$ cat config.mk
export PLATFORM = asap7
export DESIGN_NAME = intr_pending_arb
export DESIGN_NICKNAME = d
export VERILOG_FILES = /design/src/rtl/intr_pkg.sv /design/src/rtl/intr_rr_arb.sv /design/src/rtl/intr_pending_arb.sv
export SDC_FILE = /design/constraint.sdc
export NUM_CORES = 1
export LEC_CHECK = 0
export BUFFER_PORTS_ARGS = -buffer_cell BUFx4_ASAP7_75t_R
export CORE_AREA = 1 1 13.2 13.4
export CORNER = TC
export DETAILED_ROUTE_END_ITERATION = 8
export DIE_AREA = 0 0 14.2 14.4
export PLACE_DENSITY = 0.39
export SLEW_MARGIN = 10
export SYNTH_ARGS = -nofsm -noshare
export SYNTH_HDL_FRONTEND = slang
export SYNTH_SLANG_ARGS = --single-unit
export TNS_END_PERCENT = 20
$ cat constraint.sdc
# times in ps, capacitances in fF
create_clock -name slow_clk -period 530 [get_ports slow_clk]
set_input_delay 26.5 -clock slow_clk [delete_from_list [all_inputs] [get_ports slow_clk]]
set_output_delay 26.5 -clock slow_clk [all_outputs]
set_load 2 [all_outputs]
$ cat src/rtl/intr_pkg.sv
// Shared constants and configuration check for the pending-interrupt arbiter.
package intr_pkg;

    localparam int unsigned RR_PTR_RST = 0;

    function automatic bit id_width_ok(input int unsigned intr_width,
                                       input int unsigned id_width);
        return (intr_width >= 1) && (intr_width <= 64) &&
               (id_width >= 1) && (id_width >= $clog2(intr_width));
    endfunction

endpackage

$ cat src/rtl/intr_rr_arb.sv
// Combinational round-robin picker: first requesting index at or after ptr_i, wrapping.
module intr_rr_arb #(
    parameter int unsigned N  = 8,
    parameter int unsigned IW = 3
) (
    input  logic [N-1:0]  req_i,
    input  logic [IW-1:0] ptr_i,
    output logic          gnt_valid_o,
    output logic [IW-1:0] gnt_id_o
);

    int unsigned ptr_ext;
    int unsigned idx;

    always_comb begin
        gnt_valid_o = 1'b0;
        gnt_id_o    = '0;
        ptr_ext     = 32'(ptr_i);
        idx         = 0;
        for (int unsigned k = 0; k < N; k++) begin
            idx = (ptr_ext + k) % N;
            if (!gnt_valid_o && req_i[idx]) begin
                gnt_valid_o = 1'b1;
                gnt_id_o    = IW'(idx);
            end
        end
    end

endmodule

$ cat src/rtl/intr_pending_arb.sv
// Rising-edge interrupt latch with lost-event flags and round-robin delivery
// of one interrupt ID at a time over a valid/ready handshake.
module intr_pending_arb
    import intr_pkg::*;
#(
    parameter int unsigned INTR_WIDTH = 8,
    parameter int unsigned ID_WIDTH   = 3
) (
    input  logic                  slow_clk,
    input  logic                  slow_rst,
    input  logic [INTR_WIDTH-1:0] intr_in,
    input  logic [INTR_WIDTH-1:0] intr_en,
    input  logic [INTR_WIDTH-1:0] ovf_clr,
    output logic                  evt_valid,
    input  logic                  evt_ready,
    output logic [ID_WIDTH-1:0]   evt_id,
    output logic [INTR_WIDTH-1:0] pending,
    output logic [INTR_WIDTH-1:0] overflow,
    output logic                  irq_out
);

    if (!id_width_ok(INTR_WIDTH, ID_WIDTH)) begin : g_cfg_err
        $error("intr_pending_arb: ID_WIDTH too small for INTR_WIDTH");
    end

    logic [INTR_WIDTH-1:0] intr_d_q;
    logic [INTR_WIDTH-1:0] pending_q, pending_d;
    logic [INTR_WIDTH-1:0] overflow_q, overflow_d;
    logic [INTR_WIDTH-1:0] rise_w, set_w, clr_w, ovf_hit_w, elig_w;
    logic [ID_WIDTH-1:0]   rr_ptr_q, rr_ptr_d;
    logic [ID_WIDTH-1:0]   evt_id_q, evt_id_d;
    logic [ID_WIDTH-1:0]   gnt_id;
    logic                  gnt_valid;
    logic                  evt_valid_q, evt_valid_d;
    logic                  slot_free, load;

    assign elig_w = pending_q & intr_en;

    intr_rr_arb #(
        .N  (INTR_WIDTH),
        .IW (ID_WIDTH)
    ) u_rr_arb (
        .req_i       (elig_w),
        .ptr_i       (rr_ptr_q),
        .gnt_valid_o (gnt_valid),
        .gnt_id_o    (gnt_id)
    );

    always_comb begin
        rise_w      = intr_in & ~intr_d_q;
        set_w       = rise_w & intr_en;
        slot_free   = ~evt_valid_q | evt_ready;
        load        = slot_free & gnt_valid;
        clr_w       = '0;
        ovf_hit_w   = '0;
        evt_valid_d = evt_valid_q;
        evt_id_d    = evt_id_q;
        rr_ptr_d    = rr_ptr_q;

        if (load) begin
            clr_w[gnt_id] = 1'b1;
        end
        pending_d = set_w | (pending_q & ~clr_w);

        // A new edge is lost if the line's previous event is still pending or parked in the slot.
        for (int unsigned i = 0; i < INTR_WIDTH; i++) begin
            ovf_hit_w[i] = set_w[i] &
                           (pending_q[i] |
                            (evt_valid_q && (evt_id_q == ID_WIDTH'(i)) &&
                             !(evt_ready && clr_w[i])));
        end
        overflow_d = ovf_hit_w | (overflow_q & ~ovf_clr);

        if (slot_free) begin
            evt_valid_d = gnt_valid;
            if (gnt_valid) begin
                evt_id_d = gnt_id;
                rr_ptr_d = (gnt_id == ID_WIDTH'(INTR_WIDTH - 1)) ? '0
                                                                 : gnt_id + ID_WIDTH'(1);
            end
        end
    end

    always_ff @(posedge slow_clk) begin
        intr_d_q <= intr_in;
        if (slow_rst) begin
            pending_q   <= '0;
            overflow_q  <= '0;
            evt_valid_q <= 1'b0;
            evt_id_q    <= '0;
            rr_ptr_q    <= ID_WIDTH'(RR_PTR_RST);
        end else begin
            pending_q   <= pending_d;
            overflow_q  <= overflow_d;
            evt_valid_q <= evt_valid_d;
            evt_id_q    <= evt_id_d;
            rr_ptr_q    <= rr_ptr_d;
        end
    end

    assign evt_valid = evt_valid_q;
    assign evt_id    = evt_id_q;
    assign pending   = pending_q;
    assign overflow  = overflow_q;
    assign irq_out   = evt_valid_q;

endmodule

Word level (Yosys, flattened, before mapping)

Cells that the tools add are included.

Bits in read-only memories: 0
Logic and storage cells: 146
Latch bits: 0
Output and inout port bits: 21
RAM bits: 0
Register bits: 31
Memories kept: 0
Input port bits: 27

Mux-type cells: 36
$lt $le $gt $ge: 10
Divide/modulo/power cells: 0
Shifts and indexed selects: 0
Equality and inequality tests: 8
Reductions and logical operators: 49
Add/sub/neg operators: 8
$mul: 0
Bitwise logic cells: 29

Operator list:

| kind                | count |
|---|---|
| $and 8x8->8         | 5 |
| $lt 3x4->1 const B  | 9 |
| $logic_and 1x1->1   | 32 |
| $mux 3              | 9 |
| $bmux 1 s3          | 8 |
| $not 8->8           | 3 |
| $mux 1              | 17 |
| $or 8x8->8          | 2 |
| $eq 3x3->1 const B  | 5 |
| $logic_not 1->1     | 15 |
| $add 3x3->3 const B | 4 |
| $and 1x1->1         | 9 |
| $or 1x1->1          | 9 |
| $mux 8              | 1 |
| $add 3x1->3 const B | 2 |
| $add 3x2->3 const B | 2 |
| $eq 3x2->1 const B  | 2 |
| $demux 1 s3         | 1 |
| $eq 3x1->1 const B  | 1 |
| $ge 3x1->1 const B  | 1 |
| $logic_not 3->1     | 1 |
| $reduce_and 2->1    | 1 |
| $not 1->1           | 1 |

Logic depth before layout (Yosys ltp)

Gate-level depths: netlist (run 1).

Word-level depth: 36
Depth in mapped cells: 12
Depth with buffers taken out: 10

Hierarchy

A second synthesis (run 1) with hierarchy kept.

Cell total of the unflattened synthesis: 273
Area, all modules: 33.621 µm²

By module, submodules not included:

| module           | seq. area each (µm²) | area each (µm²) | cells an instance | times used |
|---|---|---|---|---|
| intr_pending_arb | 9.040                | 20.747          | 151               | 1 |
| intr_rr_arb      | 0.000                | 12.874          | 122               | 1 |

Worst setup path after synthesis (run 1)

No wires, ideal clock.

Path type: register to register
From: register rr_ptr_q[0]
To: register pending_q[5] (netlist: pending[5])
Cell stages (with the launch flop): 13
Setup slack: 99.3 ps
Data required time: 523.2 ps
Data arrival time: 423.9 ps
Library setup time: 6.8 ps
Cell sequence: DFFHQNx1 BUFx12f BUFx6f XOR2x2 OR3x1 NAND3x1 AND5x1 OA21x2 OA211x2 NOR3x1 BUFx6f OR4x1 OA211x2

Word-level cells in the longest chain between the ends: 32

RTL lines:

| element                                              | line                   | RTL |
|---|---|---|
| start: declaration                                   | intr_pending_arb.sv:30 | `logic [ID_WIDTH-1:0] rr_ptr_q, rr_ptr_d;` |
| start signal: assignment                             | intr_pending_arb.sv:91 | `rr_ptr_q <= ID_WIDTH'(RR_PTR_RST);` |
| start signal: assignment                             | intr_pending_arb.sv:97 | `rr_ptr_q <= rr_ptr_d;` |
| branches (longest 28 deep; another with $add 3x1->3) | --                     |  |
| $mux 8 (*)                                           | intr_pending_arb.sv:60 | `if (load) begin` |
| $not 8->8 (*)                                        | intr_pending_arb.sv:63 | `pending_d = set_w \| (pending_q & ~clr_w);` |
| $and 8x8->8 (*)                                      | intr_pending_arb.sv:63 |  |
| $or 8x8->8 (*)                                       | intr_pending_arb.sv:63 |  |
| end signal: assignment                               | intr_pending_arb.sv:93 | `pending_q <= pending_d;` |
| end: declaration                                     | intr_pending_arb.sv:27 | `logic [INTR_WIDTH-1:0] pending_q, pending_d;` |

Every way passes the cells marked *. The select of a mux whose other input is x is not followed.
A chain may end at the register's enable or synchronous reset.

Final worst setup path (run 1)

From: register rr_ptr_q[1]
To: register pending_q[7] (netlist: pending[7])

The elaborated chain is that of the path after synthesis.

==> results of run 1 <==
## per-layer routing
layer	routed length, microns	share of wire (%)	vias to the layer above	global-route usage, %
M1	-	-	1242	-
M2	430	41	1727	14.27
M3	521	50	151	12.57
M4	59	5.6	41	1.583
M5	36	3.4	0	2.002
M6	0	0	0	0
M7	0	0	-	0
## cell type report
| cell class | instances | area [sq um] | share of cell area (%) |
|---|---|---|---|
| Multi-Input combinational cell | 212 | 23.66 | 53.06 |
| Sequential cell | 31 | 9.040 | 20.27 |
| Timing Repair Buffer | 70 | 6.590 | 14.78 |
| Tap cell | 90 | 2.624 | 5.884 |
| Inverter | 41 | 1.852 | 4.152 |
| Clock buffer | 7 | 0.8311 | 1.863 |
## critical path, cell delays in order, from the launching register on
cell and delay, ps:
DFFHQNx1 88, INVx1 43, AND4x1 28, OR4x2 53
AO21x1 31, OR4x2 53, NOR2x2 21, OA211x2 33
NOR3x1 44, OR4x1 49, OA211x2 36
## per-stage QoR
| stage | utilization, % | worst slack [ps] |
|---|---|---|
| finish | 30.21 | 43.51 |
| global route | 30.21 | 29.55 |
| CTS | 30.11 | 44.00 |
| detailed placement | 28.71 | 47.16 |
| global placement | 28.71 | 48.45 |
| floorplan | - | 99.29 |
## how the worst min path moves through the flow
| stage | start | endpoint | slack (ps) | cells after the start |
|---|---|---|---|---|
| final | ovf_clr[0] | overflow[0]$_SDFF_PP0_ | 4 | 3 |
| after global placement | intr_in[4] | intr_d_q[4]$_DFF_P_ | 40 | 1 |
| after floorplan | intr_in[0] | intr_d_q[0]$_DFF_P_ | 16 | 0 |
| after global routing | ovf_clr[1] | overflow[1]$_SDFF_PP0_ | 1 | 3 |
| after CTS | ovf_clr[2] | overflow[2]$_SDFF_PP0_ | 0.4 | 3 |
| after detailed placement | intr_in[6] | intr_d_q[6]$_DFF_P_ | 40 | 1 |
## flip-flops by register name, summed over array words and instances (netlist names)
register   cells
overflow       8
evt_id         3
evt_valid      1
pending        8
rr_ptr_q       3
intr_d_q       8
## repair_timing
item                                    CTS  global route
endpoints found under the hold margin    14             2
hold buffers                             17             2
endpoints found under the setup margin    0             0
## report_power, final
part           internal (uW)  leakage, uW  switching [uW]
Combinational            170       0.0315             209
Clock                   28.4      0.00104            24.6
Sequential              87.6      0.00696            16.1
Total                    286       0.0395             249
## Yosys cell counts, drive strengths merged, types with 2 or more instances
| cell type | instances |
|---|---|
| DFFHQN | 31 |
| AOI211 | 3 |
| AOI22 | 2 |
| OR3 | 26 |
| NAND2 | 9 |
| OR2 | 6 |
| AO22 | 6 |
| AND4 | 11 |
| AOI21 | 7 |
| BUF | 12 |
| AO221 | 2 |
| NOR2 | 9 |
| AND2 | 12 |
| XNOR2 | 6 |
| OA31 | 2 |
| AND3 | 30 |
| AO21 | 11 |
| OA222 | 2 |
| AOI221 | 2 |
| OAI22 | 4 |
| AO33 | 6 |
| AND5 | 2 |
| OA211 | 11 |
| OR4 | 15 |
| INV | 41 |
| OA21 | 6 |
| OAI21 | 2 |
| NOR3 | 3 |
| NAND3 | 5 |
| AO32 | 8 |
## logic make-up after synthesis
family | count (synthesis) | synth area share (%)
DFF | 31 | 25.05
xor gates and xnor gates | 7 | 3.111
buffers and inverters | 53 | 9.374
AOI/OAI and AO/OA | 77 | 27.72
and+or+nand+nor | 128 | 34.75
==> summary.txt, run 1 <==
Run status
  – Status: finished, final reports clean

STA
  – Fmax: 2056 MHz
  – Fin Hold WS: 3.561 ps
  – Fin. max-slew vios: 0
  – Minimum clock period: 486.5 ps
  – Setup_tns: 0 ps
  – Final count of negative-setup-slack endpoints: 0
  – Final Skew: 3.649 ps
  – Final Hold Viols: 0
  – Worst slew pin tran: 108.6 ps
  – Fin crit share: 91.79%
  – RSZ-0062 raised after global routing: no
  – Slew margin rel.: 66.05%

Global routing
  – Pin count of the biggest net entering global routing: 19
  – First-pass GRT wire length: 1593 microns
  – Total grt overflow: 0
  – All-Layer GR Usage: 6.272%
  – Vias in the first global route: 2,973

Synth
  – Synth area leader: DFFHQNx1
  – Syn Area/Cell: 0.1219 sq um
  – Yosys cell types: 46
  – Gate Count Post-Synth: 296
  – Mapped cell area: 36.09 sq um
  – Post-synthesis sequential area ratio: 25.05%
  – Register bit total from synthesis: 31
  – Yosys top cell area share: 25.05%
  – Synth Warn #: 1
  – Ys flop type: DFFHQNx1
  – Async S/R FF share, synth: 0%
  – Largest cells by area after synthesis: DFFHQNx1 (25%), AND3x1 (7.0%), OR3x1 (5.6%)
  – Synthesized net count: 323

Layout
  – Most common cell after layout, fill and taps aside: BUFx4
  – Antenna diode count: 0
  – Most frequent cells in the layout: BUFx4 (52), INVx1 (39), DFFHQNx1 (31)
  – Post-route cell area: 44.60 sq um
  – Syn-to-layout area delta: 23.59%
  – Post-route insts no fill: 451
  – Share of layout cells above drive strength 1: 39.89%
  – Fin nets: 388
  – Filler Cell Count: 727

Setup path
  – CP Class: flip-flop to flip-flop
  – Crit Reg-Reg Endpoint: pending[7]$_SDFF_PP0_
  – CP Capture Type: flip-flop
  – Critical Path Start: rr_ptr_q[1]$_SDFFE_PP0P_
  – Reg2reg path depth: 10
  – Worst EP arrival: 537 ps
  – CP startpoint kind: flip-flop
  – Worst endpoint required time: 580 ps
  – R2R Setup Slk: 44 ps
  – Worst setup endpoint: pending[7]$_SDFF_PP0_
  – FF-to-FF Start: rr_ptr_q[1]$_SDFFE_PP0P_
  – CP Max Fanout: 12

Clock tree
  – Cts bufs inserted: 5
  – Max clock buf depth: 2
  – Post-CTS resize count: 0
  – Postcts setup bufs: 0
  – Clock H-tree levels: 2
  – CTS clk-pin slew, worst paths: 22 ps
  – CTS Root Cell: BUFx4
  – Later-pin clock latency in the skew report: 55 ps
  – CTS sink cnt: 31
  – CTS tree: built

Detailed routing
  – Via density: 7.009
  – DRC viols: 0
  – DRT iter0 DRCs: 86
  – Drt pass-1 iters: 3
  – WL/cell: 2.326 microns
  – Vias: 3,161
  – Post-route ant nets: 0
  – Final WL: 1049 microns

Floorplanning
  – Die Y: 14.40 microns
  – Starting Density: 24.44%
  – Die X: 14.20 microns
  – Row count: 45
  – Die area: 204.5 sq um
  – # IOs: 48
  – Core outline area: 147.6 sq um

Power and ir drop
  – Worst VDD drop: 2.587 mV
  – Power Total: 535.3 uW
  – Lkg Pwr: 0.03952 uW
  – PD cells: 12,000 nW/um^2

Worst hold path
  – Tightest Hold Check Type: input port to flip-flop

Placement
  – Dpl cells: 425
  – Port-buffer cells: 47
  – HPWL after DPL: 833.8 microns
  – GPL Wtd Cong: 0.5529
  – Placed Area: 42.38 sq um

Flow run
  – Max cap viols: 0
(Power assumes the default switching activity.)
==> inputs of run 2 (changes only) <==
- CORE_AREA: 1 1 13.2 13.4 -> 1 1 9.2 9.4
- DIE_AREA: 0 0 14.2 14.4 -> 0 0 10.2 10.4
- PLACE_DENSITY: 0.39 -> 0.75
==> run 2 against run 1 <==
Net effect: global-route usage up 3.9 points; total power fell by 2.7%; largest cell class unchanged; clock-buffer cell count unchanged; sequential power barely moved; largest power group unchanged; critical path type unchanged; cell count shrank 7.1%; combinational power down 2%; worst hold slack gained 0.99 ps; design area shrank 2.7%.
==> summary.txt, run 2 (synthesis results as in run 1) <==
Setup path
  – CP Capture Type: flip-flop
  – CP startpoint kind: flip-flop
  – Worst EP arrival: 536 ps (about the same)
  – Worst endpoint required time: 576 ps (-4 ps)
  – Critical path cell sequence: AND2x2, AO33x2, OA31x2, AO21x1, OR4x2, NOR2x2, OA211x2, NOR3x1, OR4x1, OA211x2
  – CP Max Fanout: 12 (unchanged)
  – CP Class: flip-flop to flip-flop
  – Largest stage delay, worst path: 89 ps (+2 ps)
  – Crit-path most repeated cell: OA211x2
  – Critical path's slowest cell: DFFHQNx1
  – CP bufs+invs: 0 (-1)
  – Critical path's top delay family: simple AND/OR/NAND/NOR gates

Clock tree
  – Cts bufs inserted: 5 (unchanged)
  – CTS sink cnt: 31 (unchanged)
  – CTS tree: built
  – Clock H-tree levels: 2 (unchanged)
  – Later-pin clock latency in the skew report: 50 ps (-5 ps)
  – CTS clk-pin slew, worst paths: 29 ps (+8 ps)
  – CTS Root Cell: BUFx2
  – Postcts setup bufs: 0 (unchanged)
  – Max clock buf depth: 2 (unchanged)

Global routing
  – First-pass GRT wire length: 1405 microns (-12%)
  – Vias in the first global route: 2,995 (+0.74%)
  – Pin count of the biggest net entering global routing: 19 (unchanged)
  – All-Layer GR Usage: 10.21% (+3.9 points)
  – Total grt overflow: 0 (unchanged)

Detailed routing
  – DRT iter0 DRCs: 144 (+67%)
  – WL/cell: 2.069 microns (-11%)
  – Vias: 3,230 (+2.2%)
  – Via density: 7.709 (+10%)
  – Final WL: 867 microns (-17%)
  – DRC viols: 0 (unchanged)
  – Post-route ant nets: 0 (unchanged)
  – Drt pass-1 iters: 4 (+1)

Floorplanning
  – Starting Density: 54.64% (+30 points)
  – Die area: 106.1 sq um (-48%)
  – Die Y: 10.40 microns (-28%)
  – Core outline area: 66.05 sq um (-55%)
  – Die X: 10.20 microns (-28%)
  – Row count: 30 (-33%)
  – # IOs: 48 (unchanged)

Power and ir drop
  – PD cells: 12,000 nW/um^2 (about the same)
  – Cell-internal power: 277.0 uW (-3.1%)
  – P_sw: 243.5 uW (-2.4%)
  – Lkg Pwr: 0.03899 uW (-1.3%)
  – Worst VDD drop: 4.052 mV (+57%)
  – Sw frac: 46.77% (+0.18 points)
  – Flop pwr share: 19.9% (+0.5 points)
  – Logic pwr share: 71.7% (+1.0 points)
  – Clk network pwr share: 8.4% (-1.5 points)

Worst hold path
  – Tightest Hold Check Type: input port to flip-flop

Run status
  – Status: finished, final reports clean

Layout
  – Most frequent cells in the layout: BUFx4 (47), INVx1 (39), DFFHQNx1 (31)
  – Share of layout cells above drive strength 1: 39.55% (-0.33 points)
  – Final core utilization: 65.67% (+35 points)
  – Antenna diode count: 0 (unchanged)
  – Syn-to-layout area delta: 20.20%
  – Most common cell after layout, fill and taps aside: BUFx4
  – Fin nets: 386 (-0.52%)

STA
  – Slew margin rel.: 67.27% (+1.2 points)
  – Final Hold Viols: 0 (unchanged)
  – Setup_tns: 0 ps (unchanged)
  – Fin. max-slew vios: 0 (unchanged)
  – RSZ-0062 raised after global routing: no
  – Final count of negative-setup-slack endpoints: 0 (unchanged)
  – Worst slew pin tran: 104.7 ps (-3.900 ps)
  – Fin crit share: 92.48% (+0.69 points)
  – Fmax: 2040 MHz (-0.75%)
  – Minimum clock period: 490.1 ps (+3.656 ps)
  – Final Skew: 3.819 ps (+0.1701 ps)

Flow run
  – Max cap viols: 0 (unchanged)

Placement
  – GPL Wtd Cong: 0.5854 (+5.9%)
  – Port-buffer cells: 47 (unchanged)
  – HPWL after DPL: 688.8 microns (-17%)
run 2: area by class of cell:
cell class / instances / area (sq um)
clock buffer: 7 / 0.6853
fill: 359 / 22.67
inverter: 41 / 1.852
multi-input combinational: 212 / 23.66
sequential: 31 / 9.040
tap: 60 / 1.750
timing repair buffer: 68 / 6.386
run 2: path summary, 6_finish.rpt:
kind                            slack, ps                endpoint  depth (start not counted)                startpoint
worst min register to register         64  evt_id[2]$_SDFFE_PP0P_                          1    evt_id[2]$_SDFFE_PP0P_
worst max register to register         40   pending[5]$_SDFF_PP0_                         10  rr_ptr_q[1]$_SDFFE_PP0P_
worst min-delay path                    5  overflow[2]$_SDFF_PP0_                          3                ovf_clr[2]
worst max-delay path                   40   pending[5]$_SDFF_PP0_                         10  rr_ptr_q[1]$_SDFFE_PP0P_
run 2: repair_timing:
action,4_1_cts,5_1_grt
endpoints found under the hold margin,14,0
resized for setup,0,0
hold buffers,17,0
run 2: power by group through the flow:
| stage | clock, uW | sequential, uW | combinational (uW) |
|---|---|---|---|
| 6_report | 43.6 | 103 | 373 |
| 5_1_grt | 45.8 | 104 | 387 |
| 4_1_cts | 44.0 | 103 | 369 |
| 3_5_place_dp | 0 | 106 | 365 |
| 3_3_place_gp | 0 | 106 | 364 |
| 2_1_floorplan | 0 | 99.3 | 352 |
run 2: routing by layer:
layer / vias to the layer above / routed length [microns] / track usage [%] / part of all wire [%]
M1: 1238 / - / - / -
M2: 1678 / 321 / 23.87 / 37
M3: 273 / 414 / 20.09 / 48
M4: 41 / 97 / 3.066 / 11
M5: 0 / 33 / 2.744 / 3.8
M6: 0 / 0 / 0 / 0
M7: - / 0 / 0 / 0
run 2: worst min-delay path, delay by kind of cell:
kind                   cells  cell delay [ps]
AO/OA/AOI/OAI              2               26
buffers and inverters      1               20
run 2: stage by stage:
stage | instances | cell area, sq um | hold slack (ps) | worst slack [ps] | total power, uW
2_1_floorplan | 296 | 36.09 | 15.89 | 99.29 | 451.1
3_3_place_gp | 395 | 41.45 | 40.15 | 53.64 | 470.3
3_5_place_dp | 395 | 41.45 | 40.20 | 52.22 | 471.4
4_1_cts | 419 | 43.38 | 3.218 | 44.29 | 516.0
5_1_grt | 419 | 43.38 | 2.463 | 27.28 | 537.6
6_report | 419 | 43.38 | 4.554 | 39.85 | 520.6
==> inputs of run 3 (changes only) <==
- clock period: 530 -> 510 ps (I/O delays scaled with it)
==> run 3 against run 2 <==
Net effect: cell count increased by 1.4%; fmax increased by 2.1%; clock skew up 1.5 ps.
==> summary.txt, run 3 (synthesis results as in run 1) <==
Run status
  – Status: finished, final reports clean

STA
  – Fin crit share: 94.09% (+1.6 points)
  – Worst slew pin tran: 102.6 ps (-2.182 ps)
  – Fin. max-slew vios: 0 (unchanged)
  – Fmax: 2084 MHz (+2.1%)
  – Minimum clock period: 479.9 ps (-10.29 ps)
  – RSZ-0062 raised after global routing: no
  – Slew margin rel.: 67.95% (+0.68 points)
  – Final count of negative-setup-slack endpoints: 0 (unchanged)
  – Final Skew: 5.273 ps (+1.454 ps)
  – Setup_tns: 0 ps (unchanged)
  – Final Hold Viols: 0 (unchanged)

Floorplanning
  – Die Y: 10.40 microns (unchanged)
  – Core outline area: 66.05 sq um (unchanged)
  – Die X: 10.20 microns (unchanged)
  – # IOs: 48 (unchanged)
  – Row count: 30 (unchanged)
  – Die area: 106.1 sq um (unchanged)
  – Starting Density: 54.64% (unchanged)

Detailed routing
  – Vias: 3,283 (+1.6%)
  – WL/cell: 2.082 microns (+0.64%)
  – Post-route ant nets: 0 (unchanged)
  – Via density: 7.725 (+0.21%)
  – Routed wl M4: 104 microns (+7.2%)
  – Drt pass-1 iters: 4 (unchanged)
  – DRT M2 WL: 311 microns (-3.1%)
  – DRT iter0 DRCs: 90 (-38%)
  – DRC viols: 0 (unchanged)
  – Final WL: 885 microns (+2.1%)
  – Detail Route M3 WL: 434 microns (+4.8%)

Layout
  – Post-route cell area: 43.81 sq um (+1.0%)
  – Most frequent cells in the layout: BUFx4 (47), INVx1 (39), DFFHQNx1 (31)
  – Syn-to-layout area delta: 21.41%
  – Share of layout cells above drive strength 1: 40.55% (+0.99 points)
  – Fin nets: 391 (+1.3%)
  – Most common cell after layout, fill and taps aside: BUFx4
  – Antenna diode count: 0 (unchanged)

Clock tree
  – CTS Root Cell: BUFx2
  – Postcts setup bufs: 0 (unchanged)
  – Max clock buf depth: 2 (unchanged)
  – Later-pin clock latency in the skew report: 51 ps (about the same)
  – Cts bufs inserted: 5 (unchanged)
  – Clock H-tree levels: 2 (unchanged)
  – CTS clk-pin slew, worst paths: 31 ps (+2 ps)
  – CTS sink cnt: 31 (unchanged)
  – CTS tree: built

Placement
  – Placed Area: 41.71 sq um (+0.63%)
  – HPWL after DPL: 693.6 microns (+0.70%)
  – Port-buffer cells: 47 (unchanged)
  – GPL Wtd Cong: 0.6189 (+5.7%)

Power and ir drop
  – Flop pwr share: 19.0% (-0.9 points)
  – Logic pwr share: 72.5% (+0.8 points)
  – PD cells: 12,600 nW/um^2 (+5.0%)
  – Worst VDD drop: 4.267 mV (+5.3%)
  – Sw frac: 46.62% (-0.16 points)
  – Cell-internal power: 294.6 uW (+6.3%)
  – Lkg Pwr: 0.03949 uW (+1.3%)
  – P_sw: 257.3 uW (+5.7%)
  – Clk network pwr share: 8.5% (about the same)

Setup path
  – Critical path cell sequence: BUFx3, OR3x1, AO33x2, AOI221x1, OR3x2, NOR2x2, OA211x2, OR3x2, OR4x1, OA211x2
  – Worst EP arrival: 526 ps (-11 ps)
  – Largest stage delay, worst path: 83 ps (-6 ps)
  – CP bufs+invs: 1 (+1)
  – CP startpoint kind: flip-flop
  – CP Capture Type: flip-flop
  – CP Max Fanout: 8 (-4)
  – CP Class: flip-flop to flip-flop
  – Worst endpoint required time: 556 ps (-20 ps)
  – Critical path's top delay family: simple AND/OR/NAND/NOR gates
  – Critical path's slowest cell: DFFHQNx1

Worst hold path
  – Tightest Hold Check Type: input port to flip-flop

Global routing
  – First-pass GRT wire length: 1392 microns (-0.93%)
  – All-Layer GR Usage: 10.19% (-0.027 points)
  – Vias in the first global route: 3,005 (+0.33%)
  – Total grt overflow: 0 (unchanged)
  – Pin count of the biggest net entering global routing: 19 (unchanged)

Flow run
  – Max cap viols: 0 (unchanged)
-- run 3: power groups by stage --
stage / Combinational [uW] / Sequential, uW / Clock (uW)
after global placement: 391 / 108 / 0
final: 400 / 105 / 46.6
after CTS: 396 / 105 / 46.5
after floorplan: 366 / 103 / 0
after detailed placement: 391 / 108 / 0
after global routing: 414 / 106 / 48.2
-- run 3: final timing paths --
path	start	endpoint	slack, ps	cells past startpoint
min	ovf_clr[0]	overflow[0]$_SDFF_PP0_	4	3
min reg2reg	evt_id[2]$_SDFFE_PP0P_	evt_id[2]$_SDFFE_PP0P_	62	1
max reg2reg	rr_ptr_q[0]$_SDFFE_PP0P_	pending[4]$_SDFF_PP0_	30	10
max	rr_ptr_q[0]$_SDFFE_PP0P_	pending[4]$_SDFF_PP0_	30	10
-- run 3: tightest hold or removal path, stage by stage --
cell and delay, ps:
BUFx4 20, OAI22x1 7, AO22x1 20
-- run 3: area by class of cell --
class	instances	area (sq um)
Timing Repair Buffer	73	6.794
Fill cell	353	22.23
Inverter	41	1.852
Sequential cell	31	9.040
Tap cell	60	1.750
Clock buffer	8	0.7144
Multi-Input combinational cell	212	23.66
-- run 3: routing by layer --
metal	global-route usage [%]	up-vias	share of wire [%]
M7	0	-	0
M6	0	0	0
M5	3.254	0	3.7
M4	2.869	41	12
M3	20.64	298	49
M2	22.76	1695	35
M1	-	1249	-
-- run 3: timing repair --
item	4_1_cts	5_1_grt
hold buffers	17	2
hold endpoints to repair	14	2
resized for setup	0	0
-- run 3: metrics by stage --
stage	utilization, %	total power [uW]	setup WS, ps	std cells	hold WS (ps)
2_1_floorplan	-	468.7	79.29	296	14.89
3_3_place_gp	63.16	498.6	47.69	398	39.15
3_5_place_dp	63.16	499.5	43.72	398	39.21
4_1_cts	66.11	547.3	35.08	423	1.646
5_1_grt	66.34	568.3	18.21	425	2.114
6_report	66.34	552.0	30.14	425	3.766
